$ cat src/rtl/decoder_onehot_ctrl_if.sv
// Code handshake between an encoder-side producer and the one-hot decoder.
interface decoder_onehot_ctrl_if #(
  parameter int IN_W = 2
) ();
  logic            in_valid;
  logic            in_ready;
  logic [IN_W-1:0] a;

  modport master (output in_valid, output a, input in_ready);
  modport slave  (input in_valid, input a, output in_ready);
endinterface

$ cat src/rtl/decoder_onehot_ctrl.sv
// Sequential binary-to-one-hot decoder: each accepted code drives y for HOLD cycles, then GAP idle cycles.
// Define DECODER_ONEHOT_STICKY_ERR_EN for a sticky err cleared by the extra err_clr input.
module decoder_onehot_ctrl #(
  parameter int IN_W  = 2,
  parameter int OUT_W = 4,
  parameter int HOLD  = 3,
  parameter int GAP   = 1
) (
  input  logic                 clk,
  input  logic                 rst_n,
  decoder_onehot_ctrl_if.slave bus,
  output logic [OUT_W-1:0]     y,
  output logic                 y_valid,
  output logic                 busy,
  output logic                 err
`ifdef DECODER_ONEHOT_STICKY_ERR_EN
  ,
  input  logic                 err_clr
`endif
);

  localparam int MAX_HG = (HOLD > GAP) ? HOLD : GAP;
  localparam int CNT_W  = $clog2(MAX_HG + 1);

  typedef enum logic [1:0] {S_IDLE, S_DRIVE, S_GAP} state_t;

  state_t           state;
  logic [CNT_W-1:0] cnt;
  logic [IN_W-1:0]  code;
  logic             accept;
  logic             code_ok;
  logic             bad_accept;

  assign code       = bus.a;
  assign accept     = bus.in_valid && bus.in_ready;
  assign code_ok    = int'(code) < OUT_W;
  assign bad_accept = accept && !code_ok;

  // in_ready and busy are registered from the next state, so they line up with y.
  always_ff @(posedge clk or negedge rst_n) begin
    if (!rst_n) begin
      state        <= S_IDLE;
      cnt          <= '0;
      y            <= '0;
      y_valid      <= 1'b0;
      busy         <= 1'b0;
      err          <= 1'b0;
      bus.in_ready <= 1'b0;
    end else begin
`ifdef DECODER_ONEHOT_STICKY_ERR_EN
      if (bad_accept)
        err <= 1'b1;
      else if (err_clr)
        err <= 1'b0;
`else
      err <= bad_accept;
`endif
      case (state)
        S_IDLE: begin
          if (accept && code_ok) begin
            state        <= S_DRIVE;
            cnt          <= CNT_W'(HOLD - 1);
            y            <= OUT_W'(1) << code;
            y_valid      <= 1'b1;
            busy         <= 1'b1;
            bus.in_ready <= 1'b0;
          end else begin
            bus.in_ready <= 1'b1;
          end
        end
        S_DRIVE: begin
          if (cnt != '0) begin
            cnt <= cnt - 1'b1;
          end else begin
            y       <= '0;
            y_valid <= 1'b0;
            if (GAP == 0) begin
              state        <= S_IDLE;
              busy         <= 1'b0;
              bus.in_ready <= 1'b1;
            end else begin
              state <= S_GAP;
              cnt   <= CNT_W'(GAP - 1);
            end
          end
        end
        S_GAP: begin
          if (cnt != '0) begin
            cnt <= cnt - 1'b1;
          end else begin
            state        <= S_IDLE;
            busy         <= 1'b0;
            bus.in_ready <= 1'b1;
          end
        end
        default: begin
          state        <= S_IDLE;
          cnt          <= '0;
          y            <= '0;
          y_valid      <= 1'b0;
          busy         <= 1'b0;
          bus.in_ready <= 1'b1;
        end
      endcase
    end
  end

endmodule

$ cat src/flat_wrapper.sv
// flat-port wrapper written by rule: the top's interface ports become plain ports
module decoder_onehot_ctrl_flat 
#(
  parameter int IN_W  = 2,
  parameter int OUT_W = 4,
  parameter int HOLD  = 3,
  parameter int GAP   = 1
)
  (clk, rst_n, y, y_valid, busy, err, bus_in_valid, bus_a, bus_in_ready);
  decoder_onehot_ctrl_if #(.IN_W(IN_W)) bus_i ();
  input  logic clk;
  input  logic rst_n;
  output logic [OUT_W-1:0] y;
  output logic y_valid;
  output logic busy;
  output logic err;
  input wire logic [$bits(bus_i.in_valid)-1:0] bus_in_valid;
  input wire logic [$bits(bus_i.a)-1:0] bus_a;
  output wire logic [$bits(bus_i.in_ready)-1:0] bus_in_ready;
  assign bus_i.in_valid = bus_in_valid;
  assign bus_i.a = bus_a;
  assign bus_in_ready = bus_i.in_ready;
  decoder_onehot_ctrl #(.IN_W(IN_W), .OUT_W(OUT_W), .HOLD(HOLD), .GAP(GAP)) u_core (.clk(clk), .rst_n(rst_n), .bus(bus_i), .y(y), .y_valid(y_valid), .busy(busy), .err(err));
endmodule
$ cat config.mk
export PLATFORM = ihp-sg13g2
export DESIGN_NAME = decoder_onehot_ctrl_flat
export DESIGN_NICKNAME = d
export VERILOG_FILES = /design/src/rtl/decoder_onehot_ctrl_if.sv /design/src/rtl/decoder_onehot_ctrl.sv /design/src/flat_wrapper.sv
export SDC_FILE = /design/constraint.sdc
export NUM_CORES = 1
export LEC_CHECK = 0
export ABC_CLOCK_PERIOD_IN_PS = 1900
export BUFFER_PORTS_ARGS = -buffer_cell sg13g2_buf_2
export CAP_MARGIN = 20
export CORE_AREA = 17 17 80 83
export DETAILED_ROUTE_END_ITERATION = 10
export DIE_AREA = 0 0 97 100
export GPL_TIMING_DRIVEN = 0
export PLACE_DENSITY_LB_ADDON = 0.2
export SYNTH_ARGS = -nofsm -noshare
export SYNTH_HDL_FRONTEND = slang
export SYNTH_SLANG_ARGS = --single-unit
$ cat constraint.sdc
create_clock -name clk -period 1.9 [get_ports clk]
set_input_delay 0.285 -clock clk [delete_from_list [all_inputs] [get_ports clk]]
set_output_delay 0.285 -clock clk [all_outputs]
set_load 0.05 [all_outputs]
==> summary.txt, run 1 <==
Outcome
  • Outcome: complete, no violations

Yosys
  • Fraction of the mapped netlist area in simple logic gates: 21.32%
  • Per-instance average area after synthesis: 16.25 um2
  • Most instantiated cells after synthesis: 11 x sg13g2_dfrbpq_1, 11 x sg13g2_o21ai_1, 6 x sg13g2_inv_1, 6 x sg13g2_nand2b_1, 6 x sg13g2_nand3_1
  • Number of synthesized register bits: 11
  • Cell type with the largest total area after synthesis: sg13g2_dfrbpq_1
  • Post-synthesis mux area share: 6.769%
  • Synthesized-area fraction occupied by ao, oa, aoi and oai cells: 13.02%
  • Cell count after synthesis: 66
  • Top cell type's share of synthesized area: 50.26%
  • Area of the mapped netlist: around 1100 um2
  • Combinational family with the most area after synthesis: simple AND/OR/NAND/NOR gates
  • Post-synthesis sequential area ratio: just over 50%
  • Synth top area cells: sg13g2_dfrbpq_1 50%, sg13g2_o21ai_1 9.3%, sg13g2_mux2_1 6.8%
  • Post-synth cell types: 18
  • Yosys synthesis warning count: 1
  • Post-synthesis xor/xnor area fraction: 0%
  • Most used flip-flop cell after synthesis: sg13g2_dfrbpq_1
  • Synth Net Count: 71

Routing
  • Violation count after the first detailed-route iteration: 7
  • Detailed-route via count: 476
  • Initial DRT Pass Iterations: 4
  • Routed wire length: between 1500 and 2000 um
  • Routed wire length per instance: roughly 23 um
  • Count of nets left with antenna violations after detail routing: 0
  • DRC: 0
  • Avg Vias per Cell: ~5.6

Global route
  • GRT Util Overall: 3.142%
  • GRT Residual Overflow: 0
  • First-pass GRT wire length: 3153 um
  • Pin count of the biggest net entering global routing: 9
  • Number of antenna violations at the first check in global routing: 0
  • Vias in the first global route: 528

Power and ir drop
  • Pwr dens: about 820 nW/um2
  • Total power of the final layout: about 0.0010 W
  • Peak ir drop on the vdd network: 2.370 mV
  • Reported leakage power: 162.3 nW

Worst setup path
  • Signal arrival time at the worst endpoint: 1270 ps
  • Peak per-stage delay on the critical path: 210 ps
  • Worst EP required: ~1900 ps
  • Worst R2R Start: u_core.state[1]
  • Buffer and inverter count on the worst path: 4
  • Endpoint type of the worst setup path: flip-flop
  • Worst setup startpoint: u_core.state[1]
  • Worst path slowest cell: sg13g2_mux2_1
  • Cell chain of the critical path: buf_8, buf_1, nand3b_1, buf_4, buf_1, mux2_1, o21ai_1
  • Critical Path Source Type: flip-flop
  • Critical Setup Path Class: flip-flop to flip-flop
  • Most repeated library cell on the critical path: sg13g2_buf_1
  • Max FO, Critical Path: 8
  • Gate family responsible for the most delay along the worst path: buffers and inverters

Timing
  • Worst-case clock skew: 8.625 ps
  • Fin Hold WS: 315.8 ps
  • Top achievable clock speed: between 800 and 900 MHz
  • Number of hold violations in the final report: 0
  • Worst relative slew slack: 88.65%
  • Final worst path period need: 1231 ps
  • Number of max-slew violations in the final report: 0
  • Slew at the pin closest to its max-slew limit: 284.5 ps
  • RSZ-0062 raised after global routing: no
  • Final setup violation count: 0
  • Total Neg Setup Slack: 0 ps
  • Pins over their fanout limit: 0
  • Final worst-path cycle share: 64.81%

Floorplanning
  • Tap cells: 0
  • Floorplan die area: 9700 um2
  • Placement Rows: 16
  • Die Width: 97 um
  • Die extent in y: 100 um
  • Initial cell density of the core: between 20 and 30%
  • Area inside the core boundary: 3774 um2
  • Count of boundary I/O pins: 13

Clock network
  • Number of gates resized after CTS: 0
  • Clock buffer count from CTS: 3
  • Clock Latency Late Sink: 170 ps
  • Setup fix buffers added after clock tree synthesis: 0
  • Hold buffer count at CTS: 0
  • Deepest clock path buffer count: 2
  • Clock Root Buffer: sg13g2_buf_2
  • CTS tree: done
  • Maximum level of the CTS H-tree: 1
  • Clock net sink count: 11
  • Clock-pin slew on the worst setup and hold paths: 70 ps

Final layout
  • Diode insertion count for antenna repair: 0
  • Area growth syn-to-layout: 15.06%
  • Number of filler instances in the final layout: 261
  • Total number of nets in the final design: approximately 90
  • Proportion of layout cells with a drive suffix above 1: 18.82%

Run
  • Reported max-cap violation count: 0

Placement
  • Post-DP HPWL: 1504 um
  • Final estimated routing congestion in global placement: 0.4708
  • Port bufs: 11

Min path
  • Hold_sp: u_core.y[2]
  • Path type of the worst min-delay path: flip-flop to flip-flop
==> metrics by stage <==
stage                     utilization, %  area (um2)  worst slack [ps]  cells
after global routing               32.69        1234             551.2     85
after global placement             31.06        1172             998.4     77
final                              32.69        1234             668.7     85
after detailed placement           31.83        1201             682.4     81
after floorplan                        -        1072              1011     66
after CTS                          32.69        1234             661.0     85
==> cells by family after synthesis <==
logic type | count (synthesis)
muxes | 4
AOI/OAI and AO/OA | 15
other | 1
DFF | 11
buffers and inverters | 10
and+or+nand+nor | 25
==> final timing paths <==
| kind | slack, ps | cells past startpoint | to |
|---|---|---|---|
| hold reg to reg | 320 | 2 | u_core.y[2] |
| setup reg to reg | 670 | 7 | u_core.y[3] |
| min in group asynchronous | 330 | 1 | u_core.cnt[1] |
| setup / recovery | 670 | 7 | u_core.y[3] |
| hold / removal | 320 | 2 | u_core.y[2] |
| max in group asynchronous | 1260 | 2 | u_core.busy |
==> metal layers <==
metal   share of wire (%)  global-route usage (%)  wire [um]  up-vias
Metal5                  0                       0          0        -
Metal4                  0                       0          0        0
Metal3                 44                   4.558        869        0
Metal2                 56                   8.631       1114      209
Metal1                  -                       -          -      267
==> where the power goes <==
| part | total [W] | internal [W] | switching (W) |
|---|---|---|---|
| combinational | 0.000427 | 0.000165 | 0.000262 |
| clock | 0.0000823 | 0.0000332 | 0.0000490 |
| sequential | 0.000506 | 0.000453 | 0.0000534 |
==> layout by cell type, fill, tap and decap left out, types with 2 or more instances in the layout <==
master / netlist / layout
sg13g2_nor2b_1: 3 / 3
sg13g2_o21ai_1: 11 / 11
sg13g2_a22oi_1: 2 / 2
sg13g2_inv_1: 6 / 7
sg13g2_nand3b_1: 2 / 2
sg13g2_nand3_1: 6 / 6
sg13g2_nand2b_1: 6 / 6
sg13g2_mux2_1: 4 / 4
sg13g2_buf_1: 2 / 6
sg13g2_buf_2: 0 / 14
sg13g2_a21oi_1: 2 / 2
sg13g2_nand2_1: 4 / 4
sg13g2_dfrbpq_1: 11 / 11
sg13g2_nor2_1: 2 / 2
==> worst reg2reg max path: stages (launching register included) <==
cell,delay [ps]
sg13g2_dfrbpq_1,200
sg13g2_buf_8,70
sg13g2_buf_1,150
sg13g2_nand3b_1,120
sg13g2_buf_4,100
sg13g2_buf_1,190
sg13g2_mux2_1,210
sg13g2_o21ai_1,80
==> area by class of cell <==
class / instances / area (um2) / share of cell area (%)
clock buffer: 3 / 27.22 / 2.206
clock inverter: 1 / 5.443 / 0.4412
inverter: 6 / 32.66 / 2.647
timing repair buffer: 15 / 128.8 / 10.44
sequential: 11 / 538.9 / 43.68
tie: 1 / 7.258 / 0.5882
buffer: 4 / 52.62 / 4.265
multi-input combinational: 44 / 440.9 / 35.74
==> registers in the layout, indices dropped and copies added (netlist names) <==
name and count:
u_core.bus.in_ready 1, u_core.state 2, u_core.busy 1, u_core.cnt 2
u_core.y 4, u_core.y_valid 1
Note: power is estimated with default switching activity, not from simulation.
==> run 2: changes to the inputs <==
ABC_CLOCK_PERIOD_IN_PS = 1100   (was 1900)
clock period = 1.1 ns   (was 1.9 ns; I/O delays follow)
==> run 2 against run 1 <==
Sequential share of layout area down 0.82 points. Fmax up 23%. Design area up 1.9%. Global-route usage unchanged. Critical path depth unchanged. Combinational power up 79%. Non-clock buffer count unchanged. Sequential cell count unchanged. Via count up 0.84%.
==> summary.txt, run 2 (synthesis gave the netlist of run 1 again) <==
Outcome
  • Outcome: complete, no violations

Floorplanning
  • Placement Rows: 16 (unchanged)
  • Floorplan die area: 9700 um2 (unchanged)
  • Die Width: 97 um (unchanged)
  • Die extent in y: 100 um (unchanged)
  • Tap cells: 0 (unchanged)
  • Count of boundary I/O pins: 13 (unchanged)
  • Initial cell density of the core: 28.41% (unchanged)
  • Area inside the core boundary: 3774 um2 (unchanged)

Final layout
  • Flip-flop count of the largest register after layout: 4 (unchanged)
  • Diode insertion count for antenna repair: 0 (unchanged)
  • Largest registers: u_core.y x4, u_core.cnt x2, u_core.state x2
  • Register name with the most flops: u_core.y
  • Most frequent cells in the layout: 14 x sg13g2_buf_2, 11 x sg13g2_o21ai_1, 11 x sg13g2_dfrbpq_1
  • Area growth syn-to-layout: 17.26%
  • Commonest non-fill, non-tap cell in the layout: sg13g2_buf_2
  • Final cell count without fillers: 85 (unchanged)
  • Total number of nets in the final design: 91 (unchanged)
  • Proportion of layout cells with a drive suffix above 1: 21.18% (+2.4 points)
  • Post-layout utilization of the core: 33.32% (+0.62 points)

Placement
  • Placed Instances: 81 (unchanged)
  • Post-DP HPWL: 1504 um (unchanged)
  • Post-placement setup slack: -117.6 ps (-800.0 ps)
  • Port bufs: 11 (unchanged)
  • Final estimated routing congestion in global placement: 0.4708 (unchanged)

Global route
  • GRT Util Overall: 3.142% (unchanged)
  • Pin count of the biggest net entering global routing: 9 (unchanged)
  • Vias in the first global route: 528 (unchanged)
  • Number of antenna violations at the first check in global routing: 0 (unchanged)
  • First-pass GRT wire length: 3153 um (unchanged)
  • GRT Residual Overflow: 0 (unchanged)

Worst setup path
  • Buffer and inverter count on the worst path: 4 (unchanged)
  • Cell chain of the critical path: buf_8, buf_4, nand3b_1, buf_4, buf_8, mux2_1, o21ai_1
  • Peak per-stage delay on the critical path: 200 ps (about the same)
  • Endpoint type of the worst setup path: flip-flop
  • Critical Path Source Type: flip-flop
  • Worst EP required: 1140 ps (-800 ps)
  • Signal arrival time at the worst endpoint: 1040 ps (-230 ps)
  • Critical Setup Path Class: flip-flop to flip-flop
  • Gate family responsible for the most delay along the worst path: buffers and inverters
  • Worst path slowest cell: sg13g2_dfrbpq_1
  • Max FO, Critical Path: 8 (unchanged)

Timing
  • Final worst path period need: 997.8 ps (-233.6 ps)
  • Final worst slack: 102.2 ps (-566.4 ps)
  • Fin Hold WS: 214.8 ps (-101.0 ps)
  • Number of hold violations in the final report: 0 (unchanged)
  • Slew at the pin closest to its max-slew limit: 287.4 ps (+2.905 ps)
  • Number of max-slew violations in the final report: 0 (unchanged)
  • Worst relative slew slack: 88.54% (-0.12 points)
  • Final setup violation count: 0 (unchanged)
  • Worst-case clock skew: 9.038 ps (+0.4138 ps)
  • Final worst-path cycle share: 90.71% (+26 points)
  • Top achievable clock speed: 1002 MHz (+23%)
  • Pins over their fanout limit: 0 (unchanged)
  • RSZ-0062 raised after global routing: no

Power and ir drop
  • Peak ir drop on the vdd network: 4.094 mV (+73%)
  • Pwr dens: 1418 nW/um2 (+72%)
  • Reported leakage power: 161.9 nW (-0.24%)
  • Total power of the final layout: 0.001783 W (+76%)

Routing
  • Routed wire length: 1981 um (-0.15%)
  • Count of nets left with antenna violations after detail routing: 0 (unchanged)
  • Avg Vias per Cell: 5.647 (+0.84%)
  • Detailed-route via count: 480 (+0.84%)
  • DRC: 0 (unchanged)
  • Violation count after the first detailed-route iteration: 9 (+2)
  • Initial DRT Pass Iterations: 4 (unchanged)
  • Routed wire length per instance: 23.31 um (-0.15%)

Clock network
  • Setup fix buffers added after clock tree synthesis: 0 (unchanged)
  • Deepest clock path buffer count: 2 (unchanged)
  • Clock Root Buffer: sg13g2_buf_2
  • Clock net sink count: 11 (unchanged)
  • Clock-pin slew on the worst setup and hold paths: 70 ps (about the same)
  • Clock Latency Late Sink: 170 ps (about the same)
  • Maximum level of the CTS H-tree: 1 (unchanged)
  • Clock buffer count from CTS: 3 (unchanged)
  • CTS tree: done
  • Hold buffer count at CTS: 0 (unchanged)

Run
  • Reported max-cap violation count: 0 (unchanged)

Min path
  • Path type of the worst min-delay path: primary input to async pin
==> run 2: cell types whose count changed in the layout (fill, tap and decap cells not counted) <==
cell / delta
sg13g2_buf_1: -2
sg13g2_buf_4: +1
sg13g2_buf_8: +1
==> run 2: layer usage <==
metal   up-vias  wire (um)  global-route usage, %  part of all wire [%]
Metal1      269          -                      -                     -
Metal2      207       1114                  8.631                    56
Metal3        4        852                  4.558                    43
Metal4        0         15                      0                  0.76
Metal5        -          0                      0                     0
==> run 2: worst paths after layout <==
check	from	endpoint	slack [ps]	depth (start not counted)
min in group clk	bus_a[0]	u_core.y[0]	250	3
max in group asynchronous	rst_n	u_core.busy	580	2
hold / removal	rst_n	u_core.cnt[1]	210	1
setup reg to reg	u_core.state[1]	u_core.y[3]	100	7
setup / recovery	u_core.state[1]	u_core.y[3]	100	7
hold reg to reg	u_core.y[2]	u_core.y[2]	320	2
==> run 2: report_power, final <==
group / total (W) / switching, W / internal, W
combinational: 0.000766 / 0.000455 / 0.000311
sequential: 0.000875 / 0.0000924 / 0.000782
clock: 0.000142 / 0.0000849 / 0.0000573
total: 0.00178 / 0.000632 / 0.00115
==> run 2: worst register-to-register path: cells and delay by family (launching register included) <==
kind,cells,stage delay [ps]
multiplexers,1,160
AO/OA/AOI/OAI,1,80
buffers and inverters,4,360
AND/OR/NAND/NOR,1,80
flip-flops,1,200
==> run 2: metrics by stage <==
step,TNS (ps),instance area (um2)
2_1_floorplan,0,1072
3_3_place_gp,0,1172
3_5_place_dp,-370.6,1201
4_1_cts,0,1237
5_1_grt,0,1257
6_report,0,1257
==> run 2: final cells by class <==
type | instances | area (um2)
buffer | 4 | 52.62
clock buffer | 3 | 27.22
clock inverter | 1 | 5.443
fill | 257 | 2517
inverter | 6 | 32.66
multi-input combinational | 44 | 440.9
sequential | 11 | 538.9
tie | 1 | 7.258
timing repair buffer | 15 | 152.4
==> run 2: repair_timing <==
| action | 4_1_cts | 5_1_grt |
|---|---|---|
| resized for setup | 2 | 3 |
| endpoints found under the setup margin | 6 | 4 |
| endpoints found under the hold margin | 0 | 0 |
| gates cloned | 0 | 0 |
==> run 3: changes to the inputs <==
--- a/config.mk
+++ b/config.mk
@@ -7,7 +7,8 @@
 export LEC_CHECK = 0
 export ABC_CLOCK_PERIOD_IN_PS = 1100
-export BUFFER_PORTS_ARGS = -buffer_cell sg13g2_buf_2
+export BUFFER_PORTS_ARGS = -buffer_cell sg13g2_buf_4
 export CAP_MARGIN = 20
 export CORE_AREA = 17 17 80 83
+export CTS_BUF_LIST = sg13g2_buf_4
 export DETAILED_ROUTE_END_ITERATION = 10
 export DIE_AREA = 0 0 97 100
==> constraint.sdc (replaced) <==
create_clock -name clk -period 1.1 [get_ports clk]
set_input_delay 0.165 -clock clk [delete_from_list [all_inputs] [get_ports clk]]
set_output_delay 0.165 -clock clk [all_outputs]
set_load 0.005 [all_outputs]
==> run 3 against run 2 <==
Sequential cell count unchanged. Total power down 5.1%. Via count up 0.83%. Utilization up 2.0 points. Critical endpoint is now u_core.y[2]. Largest cell class unchanged. Largest power group unchanged. Highest routed layer unchanged.
==> summary.txt, run 3 (synthesis gave the netlist of run 1 again) <==
Floorplanning
  • Die Width: 97 um (unchanged)
  • Count of boundary I/O pins: 13 (unchanged)
  • Area inside the core boundary: 3774 um2 (unchanged)
  • Placement Rows: 16 (unchanged)
  • Tap cells: 0 (unchanged)
  • Floorplan die area: 9700 um2 (unchanged)
  • Initial cell density of the core: 28.41% (unchanged)
  • Die extent in y: 100 um (unchanged)

Timing
  • Total Neg Setup Slack: 0 ps (unchanged)
  • RSZ-0062 raised after global routing: no
  • Final worst-path cycle share: 90.31% (-0.40 points)
  • Top achievable clock speed: 1007 MHz (+0.44%)
  • Final setup violation count: 0 (unchanged)
  • Worst relative slew slack: 89.69% (+1.2 points)
  • Final worst path period need: 993.4 ps (-4.391 ps)
  • Number of hold violations in the final report: 0 (unchanged)
  • Slew at the pin closest to its max-slew limit: 258.5 ps (-28.94 ps)
  • Pins over their fanout limit: 0 (unchanged)
  • Worst-case clock skew: 2.916 ps (-6.122 ps)
  • Number of max-slew violations in the final report: 0 (unchanged)

Final layout
  • Total number of nets in the final design: 91 (unchanged)
  • Post-layout utilization of the core: 35.34% (+2.0 points)
  • Diode insertion count for antenna repair: 0 (unchanged)
  • Most frequent cells in the layout: 16 x sg13g2_buf_4, 11 x sg13g2_o21ai_1, 11 x sg13g2_dfrbpq_1
  • Register name with the most flops: u_core.y
  • Proportion of layout cells with a drive suffix above 1: 21.18% (unchanged)
  • Flip-flop count of the largest register after layout: 4 (unchanged)
  • Final cell count without fillers: 85 (unchanged)
  • Largest registers: u_core.y x4, u_core.cnt x2, u_core.state x2
  • Commonest non-fill, non-tap cell in the layout: sg13g2_buf_4
  • Area growth syn-to-layout: 24.37%

Worst setup path
  • Gate family responsible for the most delay along the worst path: buffers and inverters
  • Signal arrival time at the worst endpoint: 1040 ps (about the same)
  • Capture point of the worst path: u_core.y[2]
  • Cell chain of the critical path: buf_8, buf_4, nand3b_1, buf_4, buf_8, mux2_1, o21ai_1
  • Reg-to-reg endpoint: u_core.y[2]
  • Worst path slowest cell: sg13g2_dfrbpq_1
  • Critical Setup Path Class: flip-flop to flip-flop
  • Stages on worst setup path: 7 (unchanged)
  • Critical Path Source Type: flip-flop
  • Max FO, Critical Path: 8 (unchanged)
  • Count of cells along the worst register-to-register path: 7 (unchanged)
  • Buffer and inverter count on the worst path: 4 (unchanged)
  • Worst setup startpoint: u_core.state[1]
  • Peak per-stage delay on the critical path: 190 ps (about the same)
  • Worst R2R Start: u_core.state[1]
  • Flop2flop setup slack: 110 ps (about the same)
  • Worst EP required: 1140 ps (about the same)
  • Endpoint type of the worst setup path: flip-flop

Clock network
  • CTS tree: done
  • Clock net sink count: 11 (unchanged)
  • Clock buffer count from CTS: 3 (unchanged)
  • Number of gates resized after CTS: 3 (+1)
  • Clock-pin slew on the worst setup and hold paths: 50 ps (-20 ps)
  • Maximum level of the CTS H-tree: 1 (unchanged)
  • Hold buffer count at CTS: 0 (unchanged)
  • Setup fix buffers added after clock tree synthesis: 0 (unchanged)
  • Clock Root Buffer: sg13g2_buf_4
  • Deepest clock path buffer count: 2 (unchanged)
  • Clock Latency Late Sink: 170 ps (about the same)

Routing
  • Metal3 wire length: 852 um (unchanged)
  • DRC: 0 (unchanged)
  • Routed wire length: 1973 um (-0.40%)
  • Avg Vias per Cell: 5.694 (+0.83%)
  • Count of nets left with antenna violations after detail routing: 0 (unchanged)
  • Length of routed Metal4 wiring: 15 um (unchanged)
  • Detailed-route via count: 484 (+0.83%)
  • Routed wire length per instance: 23.21 um (-0.40%)
  • Initial DRT Pass Iterations: 4 (unchanged)
  • Violation count after the first detailed-route iteration: 39 (+30)
  • Metal2 Wirelength: 1105 um (-0.81%)

Placement
  • Placed Instances: 81 (unchanged)
  • Final estimated routing congestion in global placement: 0.4560 (-3.1%)
  • Port bufs: 11 (unchanged)
  • Post-DP HPWL: 1479 um (-1.7%)

Run
  • Reported max-cap violation count: 0 (unchanged)

Global route
  • Number of antenna violations at the first check in global routing: 0 (unchanged)
  • Pin count of the biggest net entering global routing: 9 (unchanged)
  • GRT Util Overall: 3.187% (+0.045 points)
  • First-pass GRT wire length: 3196 um (+1.4%)
  • Vias in the first global route: 535 (+1.3%)
  • GRT Residual Overflow: 0 (unchanged)

Power and ir drop
  • Peak ir drop on the vdd network: 6.995 mV (+71%)
  • Reported leakage power: 160.6 nW (-0.82%)
  • Pwr dens: 1269 nW/um2 (-11%)

Min path
  • Path type of the worst min-delay path: primary input to async pin

Outcome
  • Outcome: complete, no violations
run 3: cell types whose count changed in the layout (fill, tap and decap cells not counted):
cell / before / now
sg13g2_buf_2: 14 / 0
sg13g2_buf_4: 2 / 16
run 3: per-layer routing:
| layer | track usage [%] | vias up | part of all wire [%] |
|---|---|---|---|
| Metal5 | 0 | - | 0 |
| Metal4 | 0 | 0 | 0.76 |
| Metal3 | 4.596 | 4 | 43 |
| Metal2 | 8.791 | 209 | 56 |
| Metal1 | - | 271 | - |
run 3: worst register-to-register path, delay by kind of cell, from the launching register on:
family	cells	stage delay (ps)
simple gates	1	80
flops	1	190
mux	1	150
buf+inv	4	360
compound gates	1	80
run 3: cell type report:
cell class	instances	area, um2
Multi-Input combinational cell	44	440.9
Clock buffer	3	43.55
Timing Repair Buffer	15	212.3
Fill cell	245	2440
Clock inverter	1	5.443
Tie cell	1	7.258
Sequential cell	11	538.9
Buffer	4	52.62
Inverter	6	32.66
run 3: through the flow:
| stage | setup WS (ps) | total power, W | hold slack, ps | cell area, um2 |
|---|---|---|---|---|
| after detailed placement | -122.9 | 0.001486 | 299.1 | 1261 |
| after global routing | 40.79 | 0.001807 | 181.3 | 1334 |
| after floorplan | 316.8 | 0.001227 | 262.0 | 1072 |
| after global placement | 250.2 | 0.001466 | 291.6 | 1232 |
| after CTS | 28.26 | 0.001694 | 185.1 | 1319 |
| final | 106.6 | 0.001692 | 186.4 | 1334 |
run 3: worst min-delay path by stage:
stage / startpoint / to / slack [ps]
3_5_place_dp: u_core.y[2] / u_core.y[2] / 300
3_3_place_gp: u_core.y[1] / u_core.y[1] / 290
4_1_cts: rst_n / u_core.state[1] / 190
5_1_grt: rst_n / u_core.cnt[0] / 180
6_report: rst_n / u_core.state[1] / 190
2_1_floorplan: rst_n / u_core.bus.in_ready / 260
run 3: power by group:
group          total, W  internal [W]  switching, W
Sequential     0.000884      0.000786     0.0000977
Combinational  0.000613      0.000357      0.000256
Clock          0.000195      0.000103     0.0000920
Total           0.00169       0.00125      0.000445
